### src/rtl/ultrasonic_scheduler_if.sv
// Result handshake carrying one ranging measurement from the scheduler to its consumer.
interface ultrasonic_scheduler_if #(
  parameter int RANGE_WIDTH = 24,
  parameter int ID_W        = 2
);
  logic                   range_valid;
  logic                   range_ready;
  logic [RANGE_WIDTH-1:0] range_data;
  logic [ID_W-1:0]        range_id;
  logic                   range_timeout;

  modport master (
    output range_valid,
    output range_data,
    output range_id,
    output range_timeout,
    input  range_ready
  );

  modport slave (
    input  range_valid,
    input  range_data,
    input  range_id,
    input  range_timeout,
    output range_ready
  );
endinterface

### src/rtl/ultrasonic_scheduler.sv
// Round-robin ultrasonic ping scheduler: triggers one sensor at a time, times its echo
// with a shared counter and hands each result out over a valid/ready handshake.
module ultrasonic_scheduler #(
  parameter int N_SENSORS      = 4,
  parameter int RANGE_WIDTH    = 24,
  parameter int TRIG_CYCLES    = 500,
  parameter int TIMEOUT_CYCLES = 1500000,
  parameter int GAP_CYCLES     = 3000000,
  parameter int ID_W           = (N_SENSORS > 1) ? $clog2(N_SENSORS) : 1
) (
  input  logic                   clk,
  input  logic                   rst,
  input  logic                   enable,
  input  logic [N_SENSORS-1:0]   echo,
  output logic [N_SENSORS-1:0]   trigger,
  output logic                   busy,
  ultrasonic_scheduler_if.master res
);

  localparam logic [2:0] S_IDLE      = 3'd0;
  localparam logic [2:0] S_TRIG      = 3'd1;
  localparam logic [2:0] S_WAIT_RISE = 3'd2;
  localparam logic [2:0] S_MEASURE   = 3'd3;
  localparam logic [2:0] S_REPORT    = 3'd4;
  localparam logic [2:0] S_GAP       = 3'd5;

  localparam int TRIG_W = $clog2(TRIG_CYCLES + 1);
  localparam int TMO_W  = $clog2(TIMEOUT_CYCLES + 1);
  localparam int GAP_W  = $clog2(GAP_CYCLES + 1);

  localparam logic [TRIG_W-1:0] TRIG_LAST = TRIG_W'(TRIG_CYCLES - 1);
  localparam logic [TMO_W-1:0]  TMO_LAST  = TMO_W'(TIMEOUT_CYCLES - 1);
  localparam logic [GAP_W-1:0]  GAP_LAST  = GAP_W'(GAP_CYCLES - 1);
  localparam logic [ID_W-1:0]   CH_LAST   = ID_W'(N_SENSORS - 1);

  logic [2:0]             state;
  logic [ID_W-1:0]        ch;
  logic [ID_W-1:0]        ch_next;
  logic [TRIG_W-1:0]      trig_cnt;
  logic [TMO_W-1:0]       tmo_cnt;
  logic [GAP_W-1:0]       gap_cnt;
  logic [RANGE_WIDTH-1:0] width_cnt;

  logic [N_SENSORS-1:0]   echo_p0;
  logic [N_SENSORS-1:0]   echo_p1;
  logic [N_SENSORS-1:0]   echo_p2;
  logic                   echo_sel;
  logic                   echo_rise;

  logic [N_SENSORS-1:0]   trigger_q;
  logic                   valid_q;
  logic [RANGE_WIDTH-1:0] data_q;
  logic [ID_W-1:0]        id_q;
  logic                   timeout_q;

  function automatic logic [RANGE_WIDTH-1:0] sat_inc(input logic [RANGE_WIDTH-1:0] v);
    if (&v) sat_inc = v;
    else    sat_inc = v + RANGE_WIDTH'(1);
  endfunction

  function automatic logic [N_SENSORS-1:0] onehot(input logic [ID_W-1:0] c);
    onehot    = '0;
    onehot[c] = 1'b1;
  endfunction

  // Only the selected channel is ever looked at; p2 is the previous settled sample.
  assign echo_sel  = echo_p1[ch];
  assign echo_rise = echo_p1[ch] & ~echo_p2[ch];
  assign ch_next   = (ch == CH_LAST) ? '0 : ch + ID_W'(1);

  always_ff @(posedge clk) begin
    if (rst) begin
      state     <= S_IDLE;
      ch        <= '0;
      trig_cnt  <= '0;
      tmo_cnt   <= '0;
      gap_cnt   <= '0;
      width_cnt <= '0;
      echo_p0   <= '0;
      echo_p1   <= '0;
      echo_p2   <= '0;
      trigger_q <= '0;
      valid_q   <= 1'b0;
      data_q    <= '0;
      id_q      <= '0;
      timeout_q <= 1'b0;
    end else begin
      // stage p0/p1: two-flop synchronizer, stage p2: edge history
      echo_p0 <= echo;
      echo_p1 <= echo_p0;
      echo_p2 <= echo_p1;

      case (state)
        S_IDLE: begin
          if (enable) begin
            state     <= S_TRIG;
            trig_cnt  <= '0;
            trigger_q <= onehot(ch);
          end
        end

        S_TRIG: begin
          if (trig_cnt == TRIG_LAST) begin
            state     <= S_WAIT_RISE;
            trigger_q <= '0;
            tmo_cnt   <= '0;
          end else begin
            trig_cnt <= trig_cnt + TRIG_W'(1);
          end
        end

        S_WAIT_RISE: begin
          if (tmo_cnt == TMO_LAST) begin
            state     <= S_REPORT;
            valid_q   <= 1'b1;
            data_q    <= '1;
            id_q      <= ch;
            timeout_q <= 1'b1;
          end else begin
            tmo_cnt <= tmo_cnt + TMO_W'(1);
            if (echo_rise) begin
              state     <= S_MEASURE;
              width_cnt <= RANGE_WIDTH'(1);
            end
          end
        end

        S_MEASURE: begin
          // A fall on the final timeout cycle still counts as a real measurement.
          if (!echo_sel) begin
            state     <= S_REPORT;
            valid_q   <= 1'b1;
            data_q    <= width_cnt;
            id_q      <= ch;
            timeout_q <= 1'b0;
          end else if (tmo_cnt == TMO_LAST) begin
            state     <= S_REPORT;
            valid_q   <= 1'b1;
            data_q    <= '1;
            id_q      <= ch;
            timeout_q <= 1'b1;
          end else begin
            tmo_cnt   <= tmo_cnt + TMO_W'(1);
            width_cnt <= sat_inc(width_cnt);
          end
        end

        S_REPORT: begin
          if (valid_q && res.range_ready) begin
            state   <= S_GAP;
            valid_q <= 1'b0;
            gap_cnt <= '0;
          end
        end

        S_GAP: begin
          if (gap_cnt == GAP_LAST) begin
            ch <= ch_next;
            if (enable) begin
              state     <= S_TRIG;
              trig_cnt  <= '0;
              trigger_q <= onehot(ch_next);
            end else begin
              state <= S_IDLE;
            end
          end else begin
            gap_cnt <= gap_cnt + GAP_W'(1);
          end
        end

        default: state <= S_IDLE;
      endcase
    end
  end

  assign trigger           = trigger_q;
  assign busy              = (state != S_IDLE);
  assign res.range_valid   = valid_q;
  assign res.range_data    = data_q;
  assign res.range_id      = id_q;
  assign res.range_timeout = timeout_q;

endmodule

### src/flat_wrapper.sv
// flat-port wrapper written by rule: the top's interface ports become plain ports
module ultrasonic_scheduler_flat 
#(
  parameter int N_SENSORS      = 4,
  parameter int RANGE_WIDTH    = 24,
  parameter int TRIG_CYCLES    = 500,
  parameter int TIMEOUT_CYCLES = 1500000,
  parameter int GAP_CYCLES     = 3000000,
  parameter int ID_W           = (N_SENSORS > 1) ? $clog2(N_SENSORS) : 1
)
  (clk, rst, enable, echo, trigger, busy, res_range_valid, res_range_data, res_range_id, res_range_timeout, res_range_ready);
  ultrasonic_scheduler_if #(.RANGE_WIDTH(RANGE_WIDTH), .ID_W(ID_W)) res_i ();
  input  logic clk;
  input  logic rst;
  input  logic enable;
  input  logic [N_SENSORS-1:0] echo;
  output logic [N_SENSORS-1:0] trigger;
  output logic busy;
  output wire logic [$bits(res_i.range_valid)-1:0] res_range_valid;
  output wire logic [$bits(res_i.range_data)-1:0] res_range_data;
  output wire logic [$bits(res_i.range_id)-1:0] res_range_id;
  output wire logic [$bits(res_i.range_timeout)-1:0] res_range_timeout;
  input wire logic [$bits(res_i.range_ready)-1:0] res_range_ready;
  assign res_range_valid = res_i.range_valid;
  assign res_range_data = res_i.range_data;
  assign res_range_id = res_i.range_id;
  assign res_range_timeout = res_i.range_timeout;
  assign res_i.range_ready = res_range_ready;
  ultrasonic_scheduler #(.N_SENSORS(N_SENSORS), .RANGE_WIDTH(RANGE_WIDTH), .TRIG_CYCLES(TRIG_CYCLES), .TIMEOUT_CYCLES(TIMEOUT_CYCLES), .GAP_CYCLES(GAP_CYCLES), .ID_W(ID_W)) u_core (.clk(clk), .rst(rst), .enable(enable), .echo(echo), .trigger(trigger), .busy(busy), .res(res_i));
endmodule
### config.mk
export PLATFORM = ihp-sg13g2
export DESIGN_NAME = ultrasonic_scheduler_flat
export DESIGN_NICKNAME = d
export VERILOG_FILES = /design/src/rtl/ultrasonic_scheduler_if.sv /design/src/rtl/ultrasonic_scheduler.sv /design/src/flat_wrapper.sv
export SDC_FILE = /design/constraint.sdc
export NUM_CORES = 1
export LEC_CHECK = 0
export BUFFER_PORTS_ARGS = -buffer_cell sg13g2_buf_2
export CAP_MARGIN = 25
export CORE_UTILIZATION = 61
export CTS_CLUSTER_DIAMETER = 50
export DETAILED_ROUTE_END_ITERATION = 16
export PLACE_DENSITY = 0.91
export SETUP_SLACK_MARGIN = 0.1
export SYNTH_ARGS = -nofsm -noshare
export SYNTH_HDL_FRONTEND = slang
export SYNTH_SLANG_ARGS = --single-unit
### constraint.sdc
create_clock -name clk -period 1.9 [get_ports clk]
set_input_delay 0.38 -clock clk [delete_from_list [all_inputs] [get_ports clk]]
set_output_delay 0.38 -clock clk [all_outputs]
set_load 0.05 [all_outputs]
==> results.sh, run 1 <==
export IMPL_setup_viol=0
export IMPL_worstReg2RegStart="u_core.tmo_cnt[0]$_SDFFE_PP0P_"
export IMPL_avgSynthCellArea_um2=16.0
export IMPL_cp_arrival_ns=1.92
export IMPL_dpl_worst_slack_ns=0.160
export IMPL_tightest_slew_ns=0.409
export IMPL_ff2ff_setup_slack_ns=0.21
export IMPL_num_nets_final=1023
export IMPL_grt_pass1_wl_um=38600
export IMPL_p_int_w=0.00611
export IMPL_final_setup_worst_slack_ns=0.213
export IMPL_hold_end="u_core.echo_p0[3]$_SDFF_PP0_"
export IMPL_area_delta_synth_final_pct=19.5
export IMPL_clockBufferDepth=3
export IMPL_fmax_mhz=593
export IMPL_ys_seq_area_frac=0.479
export IMPL_hpwl_um=16200
export IMPL_grt_overflow=0
export IMPL_seq_area_um2=6120
export IMPL_drt_pass1_iterations=4
export IMPL_grt_pass1_vias=6198
export IMPL_path_clk_slew_ns=0.02
export IMPL_cts_htree_levels=5
export IMPL_cts_resized=0
export IMPL_reg2regPathDepth=8
export IMPL_drive_above_1_share=0.103
export IMPL_post_route_period_util=0.888
export IMPL_grtUsageTotal=0.102
export IMPL_report_final_slew_viol_count=0
export IMPL_drt_iter0_drc=521
export IMPL_coreArea_um2=20100
export IMPL_timing_rr_end="u_core.res.range_id[0]$_SDFFE_PP0P_"
export IMPL_dr_wl_metal4_um=1450
export IMPL_hold_path_depth=2
export IMPL_via_per_inst=6.32
export IMPL_ir_drop_mv=9.09
export IMPL_slew_headroom=0.837
export IMPL_fp_dieW_um=180
export IMPL_initial_core_util=0.634
export IMPL_ant_nets=0
export IMPL_die_y_um=180
export IMPL_drc_errors=0
export IMPL_cpMostUsedCell="buf_1"
export IMPL_hold_viol=0
export IMPL_multi_input_area_um2=5590
export IMPL_crit_type="reg -> reg"
export IMPL_ys_ff_latch=125
export IMPL_p_seq_frac=0.498
export IMPL_die_area_um2=32300
export IMPL_clkPwrFrac=0.483
export IMPL_critPathMaxFanout=7
export IMPL_start_kind="flip-flop"
export IMPL_num_vias=6418
export IMPL_drv_cap=0
export IMPL_pwr_share_comb=0.019
export IMPL_layout_common_cells="125 x dfrbpq_1, 125 x tiehi, 82 x nor2_1, 73 x o21ai_1, 65 x buf_1"
export IMPL_cellPowerDensity_nw_per_um2=473
export IMPL_antenna_cells=0
export IMPL_clock_latency_ns=0.38
export IMPL_rsz0062_at_grt="false"
export IMPL_switchingPower_w=0.00110
export IMPL_num_fill_cells=820
export IMPL_cts_buffers=49
export IMPL_worstHoldStart="echo[3]"
export IMPL_rows=37
export IMPL_synthesis_area_um2=12800
export IMPL_fin_crit_ns=1.69
export IMPL_p_sw_frac=0.152
export IMPL_crit_family="simple AND/OR/NAND/NOR gates"
export IMPL_failed_checks="max-fanout violations"
export IMPL_fin_worst_skew_ns=0.0228
export IMPL_hp_class="in -> reg"
export IMPL_required_ns=2.13
export IMPL_fin_tns_setup_ns=0
export IMPL_path_cells="and4_1 > nand4_1 > nor4_1 > buf_1 > buf_1 > or2_1 > nand2_1 > a21oi_1"
export IMPL_endpoint_kind="flip-flop"
export IMPL_wire_per_inst_um=23.4
export IMPL_synth_warnings=1
export IMPL_power_leakage_nw=409
export IMPL_cp_num_buf_inv=2
export IMPL_cts_tree="built"
export IMPL_place_congestion=0.487
export IMPL_synth_cell_types=37
export IMPL_port_buffers=40
export IMPL_critPathMaxStageDelay_ns=0.26
export IMPL_drv_fanout=1
export IMPL_synth_cells=800
export IMPL_drt_wl_total_um=23800
export IMPL_ios=41
export IMPL_wl_metal2_um=12300
export IMPL_cts_sinks=125
export IMPL_status="complete, but fails checks"
export IMPL_grt_max_degree=17
export IMPL_cts_root_buf="buf_8"
export IMPL_antenna_found_initial=0
export IMPL_taps=0
export IMPL_critical_path_slowest_cell="and4_1"
export IMPL_metal3_length_um=10000
==> logic make-up after synthesis <==
logic type / count (synthesis) / share of synthesized area
AO/OA/AOI/OAI: 162 / 0.128
XOR/XNOR: 19 / 0.0216
buffers and inverters: 112 / 0.0824
flip-flops: 125 / 0.479
multiplexers: 6 / 0.0116
other: 1 / 0.000568
AND/OR/NAND/NOR: 375 / 0.277
==> area by class of cell <==
class | count | share of cell area
tie | 125 | 0.0594
sequential | 125 | 0.401
clock inverter | 3 | 0.00107
inverter | 40 | 0.0143
timing repair buffer | 112 | 0.0592
clock buffer | 49 | 0.0986
multi-input combinational | 562 | 0.366
==> cells in the mapped netlist <==
cell	n	area share
a21o_1	8	0.0080
mux2_1	4	0.0057
dfrbpq_1	125	0.48
nand4_1	35	0.030
nor3_2	1	0.0013
inv_1	40	0.017
nand2_1	47	0.027
buf_2	26	0.018
nand3_1	41	0.029
xor2_1	11	0.013
buf_1	22	0.013
a21oi_1	52	0.037
a221oi_1	22	0.025
and4_2	4	0.0051
nand2_2	1	0.00085
and4_1	15	0.017
and3_1	13	0.013
and2_1	33	0.023
nor2b_1	17	0.012
xnor2_1	8	0.0091
or4_1	6	0.0068
a22oi_1	7	0.0059
nand3b_1	6	0.0060
dlygate4sd2_1	2	0.0023
o21ai_1	73	0.052
mux4_1	2	0.0060
nor3_1	35	0.025
buf_8	10	0.018
or2_1	8	0.0057
nand2b_1	10	0.0071
nor4_2	2	0.0034
nor4_1	7	0.0060
or3_1	11	0.011
buf_4	12	0.014
tiehi	1	0.00057
or2_2	1	0.00085
nor2_1	82	0.047
==> state kept, by name, indices dropped and copies added, names as in the netlist <==
name / count
u_core.res.range_data: 24
u_core.width_cnt: 24
u_core.gap_cnt: 22
u_core.tmo_cnt: 21
u_core.trig_cnt: 9
u_core.echo_p0: 4
u_core.echo_p1: 4
u_core.echo_p2: 4
u_core.trigger: 4
u_core.state: 3
u_core.ch: 2
u_core.res.range_id: 2
u_core.res.range_timeout: 1
u_core.res.range_valid: 1
==> worst max-delay path by stage <==
stage | from | end | slack, ns | cells after the start
6_report | u_core.tmo_cnt[0]$_SDFFE_PP0P_ | u_core.res.range_id[0]$_SDFFE_PP0P_ | 0.21 | 8
3_3_place_gp | u_core.state[2]$_SDFFE_PP0P_ | u_core.width_cnt[7]$_SDFFE_PP0P_ | 0.19 | 7
5_1_grt | u_core.state[2]$_SDFFE_PP0P_ | u_core.res.range_id[1]$_SDFFE_PP0P_ | 0.10 | 9
3_5_place_dp | u_core.state[2]$_SDFFE_PP0P_ | u_core.width_cnt[18]$_SDFFE_PP0P_ | 0.16 | 7
4_1_cts | u_core.gap_cnt[2]$_SDFFE_PP0P_ | u_core.gap_cnt[16]$_SDFFE_PP0P_ | 0.19 | 7
2_1_floorplan | u_core.width_cnt[9]$_SDFFE_PP0P_ | u_core.width_cnt[18]$_SDFFE_PP0P_ | 0.48 | 9
==> metal layers <==
metal	share of wire	GRT usage	vias up
Metal5	0	0	-
Metal4	0.061	0.00210	0
Metal3	0.42	0.152	270
Metal2	0.52	0.266	2926
Metal1	-	-	3222
==> power groups by stage <==
stage / combinational, W / sequential, W / clock (W)
5_1_grt: 0.000153 / 0.00359 / 0.00364
6_report: 0.000136 / 0.00359 / 0.00349
3_3_place_gp: 0.000123 / 0.00362 / 0
3_5_place_dp: 0.000124 / 0.00362 / 0
4_1_cts: 0.000126 / 0.00359 / 0.00351
2_1_floorplan: 0.0000927 / 0.00362 / 0
==> through the flow <==
stage	area, µm²	total power, W	std cells	util	hold slack, ns
2_1_floorplan	13700	0.00371	924	-	0.246
3_3_place_gp	13600	0.00374	953	0.678	0.248
3_5_place_dp	13600	0.00374	953	0.678	0.249
4_1_cts	15200	0.00722	1008	0.754	0.157
5_1_grt	15300	0.00738	1016	0.758	0.155
6_report	15300	0.00721	1016	0.758	0.167
==> worst reg2reg max path: cells and delay by family, from the launching register on <==
family | cells | stage delay (ns)
AND/OR/NAND/NOR | 5 | 0.87
flip-flops | 1 | 0.24
AO/OA/AOI/OAI | 1 | 0.10
buffers and inverters | 2 | 0.34
==> repair_timing <==
item                                    CTS  global route
gates cloned                              0             0
setup buffers                             3             8
endpoints found under the hold margin     0             0
hold buffers                              0             0
pin swaps                                 1             5
endpoints found under the setup margin    3            24
Note: power is estimated with default switching activity, not from simulation.
==> inputs of run 2 (changes only) <==
--- a/config.mk
+++ b/config.mk
@@ -7,9 +7,12 @@
 export LEC_CHECK = 0
 export BUFFER_PORTS_ARGS = -buffer_cell sg13g2_buf_2
 export CAP_MARGIN = 25
-export CORE_UTILIZATION = 61
+export CELL_PAD_IN_SITES_DETAIL_PLACEMENT = 0
+export CELL_PAD_IN_SITES_GLOBAL_PLACEMENT = 1
+export CORE_UTILIZATION = 49
 export CTS_CLUSTER_DIAMETER = 50
 export DETAILED_ROUTE_END_ITERATION = 16
+export GPL_ROUTABILITY_DRIVEN = 0
 export PLACE_DENSITY = 0.91
 export SETUP_SLACK_MARGIN = 0.1
 export SYNTH_ARGS = -nofsm -noshare
==> results.sh, run 2 (synthesis gave the netlist of run 1 again) <==
export IMPL_drc_errors=0
export IMPL_hp_class="in -> reg"
export IMPL_grt_max_degree=17
export IMPL_fin_worst_skew_ns=0.00655
export IMPL_pwr_share_comb=0.018
export IMPL_grt_pass1_wl_um=36700
export IMPL_die_y_um=196
export IMPL_fp_dieW_um=196
export IMPL_metal3_length_um=10200
export IMPL_critical_path_slowest_cell="nand4_1"
export IMPL_fmax_mhz=595
export IMPL_path_cells="nor3_1 > nand4_1 > nor4_2 > or4_1 > buf_1 > or3_1 > a21oi_1"
export IMPL_path_clk_slew_ns=0.02
export IMPL_antenna_cells=0
export IMPL_crit_type="reg -> reg"
export IMPL_hold_buffers=0
export IMPL_clkPwrFrac=0.484
export IMPL_cts_sinks=125
export IMPL_failed_checks="max-fanout violations"
export IMPL_post_route_period_util=0.885
export IMPL_layout_cells_non_filler=1008
export IMPL_worstReg2RegStart="u_core.tmo_cnt[10]$_SDFFE_PP0P_"
export IMPL_slew_headroom=0.837
export IMPL_drv_cap=0
export IMPL_area_delta_synth_final_pct=19.2
export IMPL_cp_arrival_ns=1.91
export IMPL_rows=42
export IMPL_reg2regPathDepth=7
export IMPL_power_leakage_nw=723
export IMPL_hold_path_depth=2
export IMPL_start_kind="flip-flop"
export IMPL_antenna_found_initial=0
export IMPL_hold_end="u_core.echo_p0[0]$_SDFF_PP0_"
export IMPL_switchingPower_w=0.00109
export IMPL_drive_above_1_share=0.106
export IMPL_drt_pass1_iterations=5
export IMPL_taps=0
export IMPL_p_seq_frac=0.498
export IMPL_multi_input_area_um2=5620
export IMPL_drt_wl_total_um=22200
export IMPL_seq_area_um2=6120
export IMPL_initial_core_util=0.500
export IMPL_endpoint_kind="flip-flop"
export IMPL_cts_tree="built"
export IMPL_fin_tns_setup_ns=0
export IMPL_place_inst=954
export IMPL_via_per_inst=5.90
export IMPL_num_nets_final=1015
export IMPL_cellPowerDensity_nw_per_um2=473
export IMPL_report_final_slew_viol_count=0
export IMPL_num_fill_cells=1361
export IMPL_grtUsageTotal=0.0796
export IMPL_fin_crit_ns=1.68
export IMPL_wl_metal2_um=11400
export IMPL_port_buffers=40
export IMPL_timing_rr_end="u_core.tmo_cnt[9]$_SDFFE_PP0P_"
export IMPL_drv_fanout=1
export IMPL_grt_overflow=0
export IMPL_tightest_slew_ns=0.409
export IMPL_dr_wl_metal4_um=567
export IMPL_required_ns=2.13
export IMPL_ios=41
export IMPL_status="complete, but fails checks"
export IMPL_clock_latency_ns=0.37
export IMPL_worstHoldStart="echo[0]"
export IMPL_cts_buffers=49
export IMPL_coreArea_um2=25500
export IMPL_wire_per_inst_um=22.0
export IMPL_ff2ff_setup_slack_ns=0.22
export IMPL_rsz0062_at_grt="true"
export IMPL_hold_viol=0
export IMPL_hpwl_um=16300
export IMPL_critPathMaxStageDelay_ns=0.25
export IMPL_cp_startpoint="u_core.tmo_cnt[10]$_SDFFE_PP0P_"
export IMPL_drt_iter0_drc=321
export IMPL_critPathMaxFanout=8
export IMPL_cts_root_buf="buf_8"
export IMPL_p_int_w=0.00611
export IMPL_ir_drop_mv=11.1
export IMPL_cts_htree_levels=5
export IMPL_clockBufferDepth=3
export IMPL_ant_nets=0
export IMPL_layout_common_cells="125 x dfrbpq_1, 125 x tiehi, 82 x nor2_1, 73 x o21ai_1, 59 x buf_1"
export IMPL_setup_viol=0
export IMPL_die_area_um2=38600
export IMPL_p_sw_frac=0.152
export IMPL_whs_ns=0.166
export IMPL_num_vias=5944
export IMPL_grt_pass1_vias=6184
==> run 2: changes by cell type in the layout (fill, tap and decap cells not counted) <==
cell	delta
and2_1	-1
and2_2	+1
buf_1	-6
buf_2	-2
nand2_1	-1
nand2_2	+1
nor4_1	-2
nor4_2	+2
==> run 2: repair_timing <==
action,CTS,global route
setup endpoints to repair,0,34
setup buffers,0,2
gates resized for setup,0,6
==> run 2: per-stage QoR <==
stage               worst slack [ns]  instance area, µm²  utilization  power (W)
floorplan                      0.482               13700            -    0.00371
global placement               0.212               13700        0.535    0.00374
detailed placement             0.193               13700        0.535    0.00374
CTS                            0.159               15200        0.594    0.00724
global route                  0.0549               15200        0.596    0.00740
finish                         0.218               15200        0.596    0.00721
==> run 2: worst max path at each step <==
stage / to / slack, ns / cells after the start
after floorplan: u_core.width_cnt[18]$_SDFFE_PP0P_ / 0.48 / 9
after global placement: u_core.width_cnt[15]$_SDFFE_PP0P_ / 0.21 / 8
after detailed placement: u_core.width_cnt[17]$_SDFFE_PP0P_ / 0.19 / 8
after CTS: u_core.trigger[0]$_SDFFE_PP0P_ / 0.16 / 6
after global routing: u_core.res.range_id[1]$_SDFFE_PP0P_ / 0.05 / 8
final: u_core.tmo_cnt[9]$_SDFFE_PP0P_ / 0.22 / 7
==> run 2: layout make-up <==
type / count / share of cell area
clock buffer: 49 / 0.0988
clock inverter: 3 / 0.00107
inverter: 40 / 0.0143
multi-input combinational: 562 / 0.369
sequential: 125 / 0.402
tie: 125 / 0.0596
timing repair buffer: 104 / 0.0553
==> run 2: worst max-delay path: cells and delay by family (launching register included) <==
| family | cells | cell delay (ns) |
|---|---|---|
| AOI/OAI and AO/OA | 1 | 0.05 |
| buffers and inverters | 1 | 0.23 |
| DFF | 1 | 0.21 |
| and+or+nand+nor | 5 | 1.05 |
==> run 2: power groups by stage <==
stage,clock network [W],logic (W),registers [W]
global route,0.00366,0.000150,0.00359
finish,0.00348,0.000131,0.00359
detailed placement,0,0.000126,0.00362
floorplan,0,0.0000927,0.00362
CTS,0.00352,0.000128,0.00359
global placement,0,0.000125,0.00362
==> run 2: metal layers <==
| metal | up-vias | GRT usage | share of wire |
|---|---|---|---|
| Metal1 | 3200 | - | - |
| Metal2 | 2645 | 0.188 | 0.51 |
| Metal3 | 99 | 0.135 | 0.46 |
| Metal4 | 0 | 0.00138 | 0.026 |
| Metal5 | - | 0 | 0 |
==> inputs of run 3 (changes only) <==
--- a/config.mk
+++ b/config.mk
@@ -13,7 +13,7 @@
 export CTS_CLUSTER_DIAMETER = 50
 export DETAILED_ROUTE_END_ITERATION = 16
 export GPL_ROUTABILITY_DRIVEN = 0
-export PLACE_DENSITY = 0.91
+export PLACE_DENSITY_LB_ADDON = 0.1
 export SETUP_SLACK_MARGIN = 0.1
 export SYNTH_ARGS = -nofsm -noshare
 export SYNTH_HDL_FRONTEND = slang
==> results.sh, run 3 (synthesis gave the netlist of run 1 again) <==
export IMPL_fp_dieW_um=196
export IMPL_cellPowerDensity_nw_per_um2=472
export IMPL_final_setup_worst_slack_ns=0.204
export IMPL_post_route_period_util=0.892
export IMPL_hp_class="in -> reg"
export IMPL_rsz0062_at_grt="false"
export IMPL_fin_crit_ns=1.70
export IMPL_drv_fanout=1
export IMPL_clock_latency_ns=0.37
export IMPL_drc_errors=0
export IMPL_grt_pass1_vias=6160
export IMPL_drt_iter0_drc=332
export IMPL_die_area_um2=38600
export IMPL_fmax_mhz=590
export IMPL_grt_pass1_wl_um=37300
export IMPL_path_clk_slew_ns=0.02
export IMPL_grt_use_metal4=0.000345
export IMPL_grt_use_metal2=0.202
export IMPL_power_leakage_nw=722
export IMPL_num_vias=5984
export IMPL_grtUsageTotal=0.0811
export IMPL_report_final_slew_viol_count=0
export IMPL_clockBufferDepth=3
export IMPL_num_nets_final=1020
export IMPL_fin_tns_setup_ns=0
export IMPL_hpwl_um=17100
export IMPL_cts_buffers=49
export IMPL_drt_wl_total_um=22800
export IMPL_drt_pass1_iterations=4
export IMPL_wire_per_inst_um=22.5
export IMPL_ant_nets=0
export IMPL_port_buffers=40
export IMPL_cts_root_buf="buf_8"
export IMPL_initial_core_util=0.500
export IMPL_cts_sinks=125
export IMPL_ios=41
export IMPL_fin_worst_skew_ns=0.00914
export IMPL_grtUsagemetal3=0.130
export IMPL_via_per_inst=5.91
export IMPL_power_w=0.00720
export IMPL_num_fill_cells=1373
export IMPL_cp_arrival_ns=1.91
export IMPL_critPathMaxFanout=8
export IMPL_tightest_slew_ns=0.440
export IMPL_setup_viol=0
export IMPL_wl_metal2_um=12100
export IMPL_antenna_cells=0
export IMPL_start_kind="flip-flop"
export IMPL_grt_max_degree=17
export IMPL_dpl_worst_slack_ns=0.154
export IMPL_status="complete, but fails checks"
export IMPL_cts_htree_levels=5
export IMPL_drive_above_1_share=0.105
export IMPL_busiest_layer="Metal2"
export IMPL_die_y_um=196
export IMPL_ir_drop_mv=9.38
export IMPL_dr_wl_metal4_um=631
export IMPL_drv_cap=0
export IMPL_area_delta_synth_final_pct=19.3
export IMPL_required_ns=2.11
export IMPL_grt_overflow=0
export IMPL_hold_viol=0
export IMPL_coreArea_um2=25500
export IMPL_antenna_found_initial=0
export IMPL_rows=42
export IMPL_endpoint_kind="flip-flop"
export IMPL_layout_common_cells="125 x dfrbpq_1, 125 x tiehi, 82 x nor2_1, 73 x o21ai_1, 64 x buf_1"
export IMPL_taps=0
export IMPL_metal3_length_um=10100
export IMPL_failed_checks="max-fanout violations"
export IMPL_multi_input_area_um2=5600
export IMPL_seq_area_um2=6120
export IMPL_cts_tree="built"
export IMPL_slew_headroom=0.824
export IMPL_crit_type="reg -> reg"
run 3: final timing paths:
kind              cells past startpoint                                to                             start  slack [ns]
hold / removal                        2      u_core.echo_p0[0]$_SDFF_PP0_                           echo[0]        0.16
hold reg to reg                       1      u_core.echo_p1[0]$_SDFF_PP0_      u_core.echo_p0[0]$_SDFF_PP0_        0.26
setup reg to reg                      8  u_core.width_cnt[8]$_SDFFE_PP0P_  u_core.width_cnt[9]$_SDFFE_PP0P_        0.20
setup / recovery                      8  u_core.width_cnt[8]$_SDFFE_PP0P_  u_core.width_cnt[9]$_SDFFE_PP0P_        0.20
run 3: timing repair:
| action | 4_1_cts | 5_1_grt |
|---|---|---|
| hold endpoints to repair | 0 | 0 |
| resized for setup | 0 | 5 |
| hold buffers | 0 | 0 |
| setup buffers | 0 | 3 |
| setup endpoints to repair | 0 | 26 |
run 3: metal layers:
layer	share of wire	up-vias
Metal1	-	3208
Metal5	0	-
Metal2	0.53	2647
Metal3	0.44	129
Metal4	0.028	0
run 3: final cells by class:
class | instances | area share
Sequential cell | 125 | 0.402
Multi-Input combinational cell | 562 | 0.367
Clock buffer | 49 | 0.0987
Tie cell | 125 | 0.0595
Timing Repair Buffer | 109 | 0.0573
Inverter | 40 | 0.0143
Clock inverter | 3 | 0.00107
run 3: per-stage QoR:
step | utilization | cell area (µm²) | hold slack (ns) | instances
after floorplan | - | 13700 | 0.246 | 924
after global placement | 0.536 | 13700 | 0.250 | 958
after detailed placement | 0.536 | 13700 | 0.251 | 958
after CTS | 0.596 | 15200 | 0.146 | 1010
after global routing | 0.597 | 15200 | 0.132 | 1013
final | 0.597 | 15200 | 0.164 | 1013
run 3: report_power, final:
part,internal [W],switching [W]
logic,0.0000315,0.0000982
clock network,0.00250,0.000985
registers,0.00358,0.00000568
total,0.00611,0.00109
run 3: worst max-delay path, stage by stage, from the launching register on:
cell and delay [ns]:
dfrbpq_1 0.22, and4_1 0.25, nand4_1 0.20, o21ai_1 0.17, a221oi_1 0.12, buf_2 0.14, buf_1 0.16, and2_1 0.11
a221oi_1 0.16
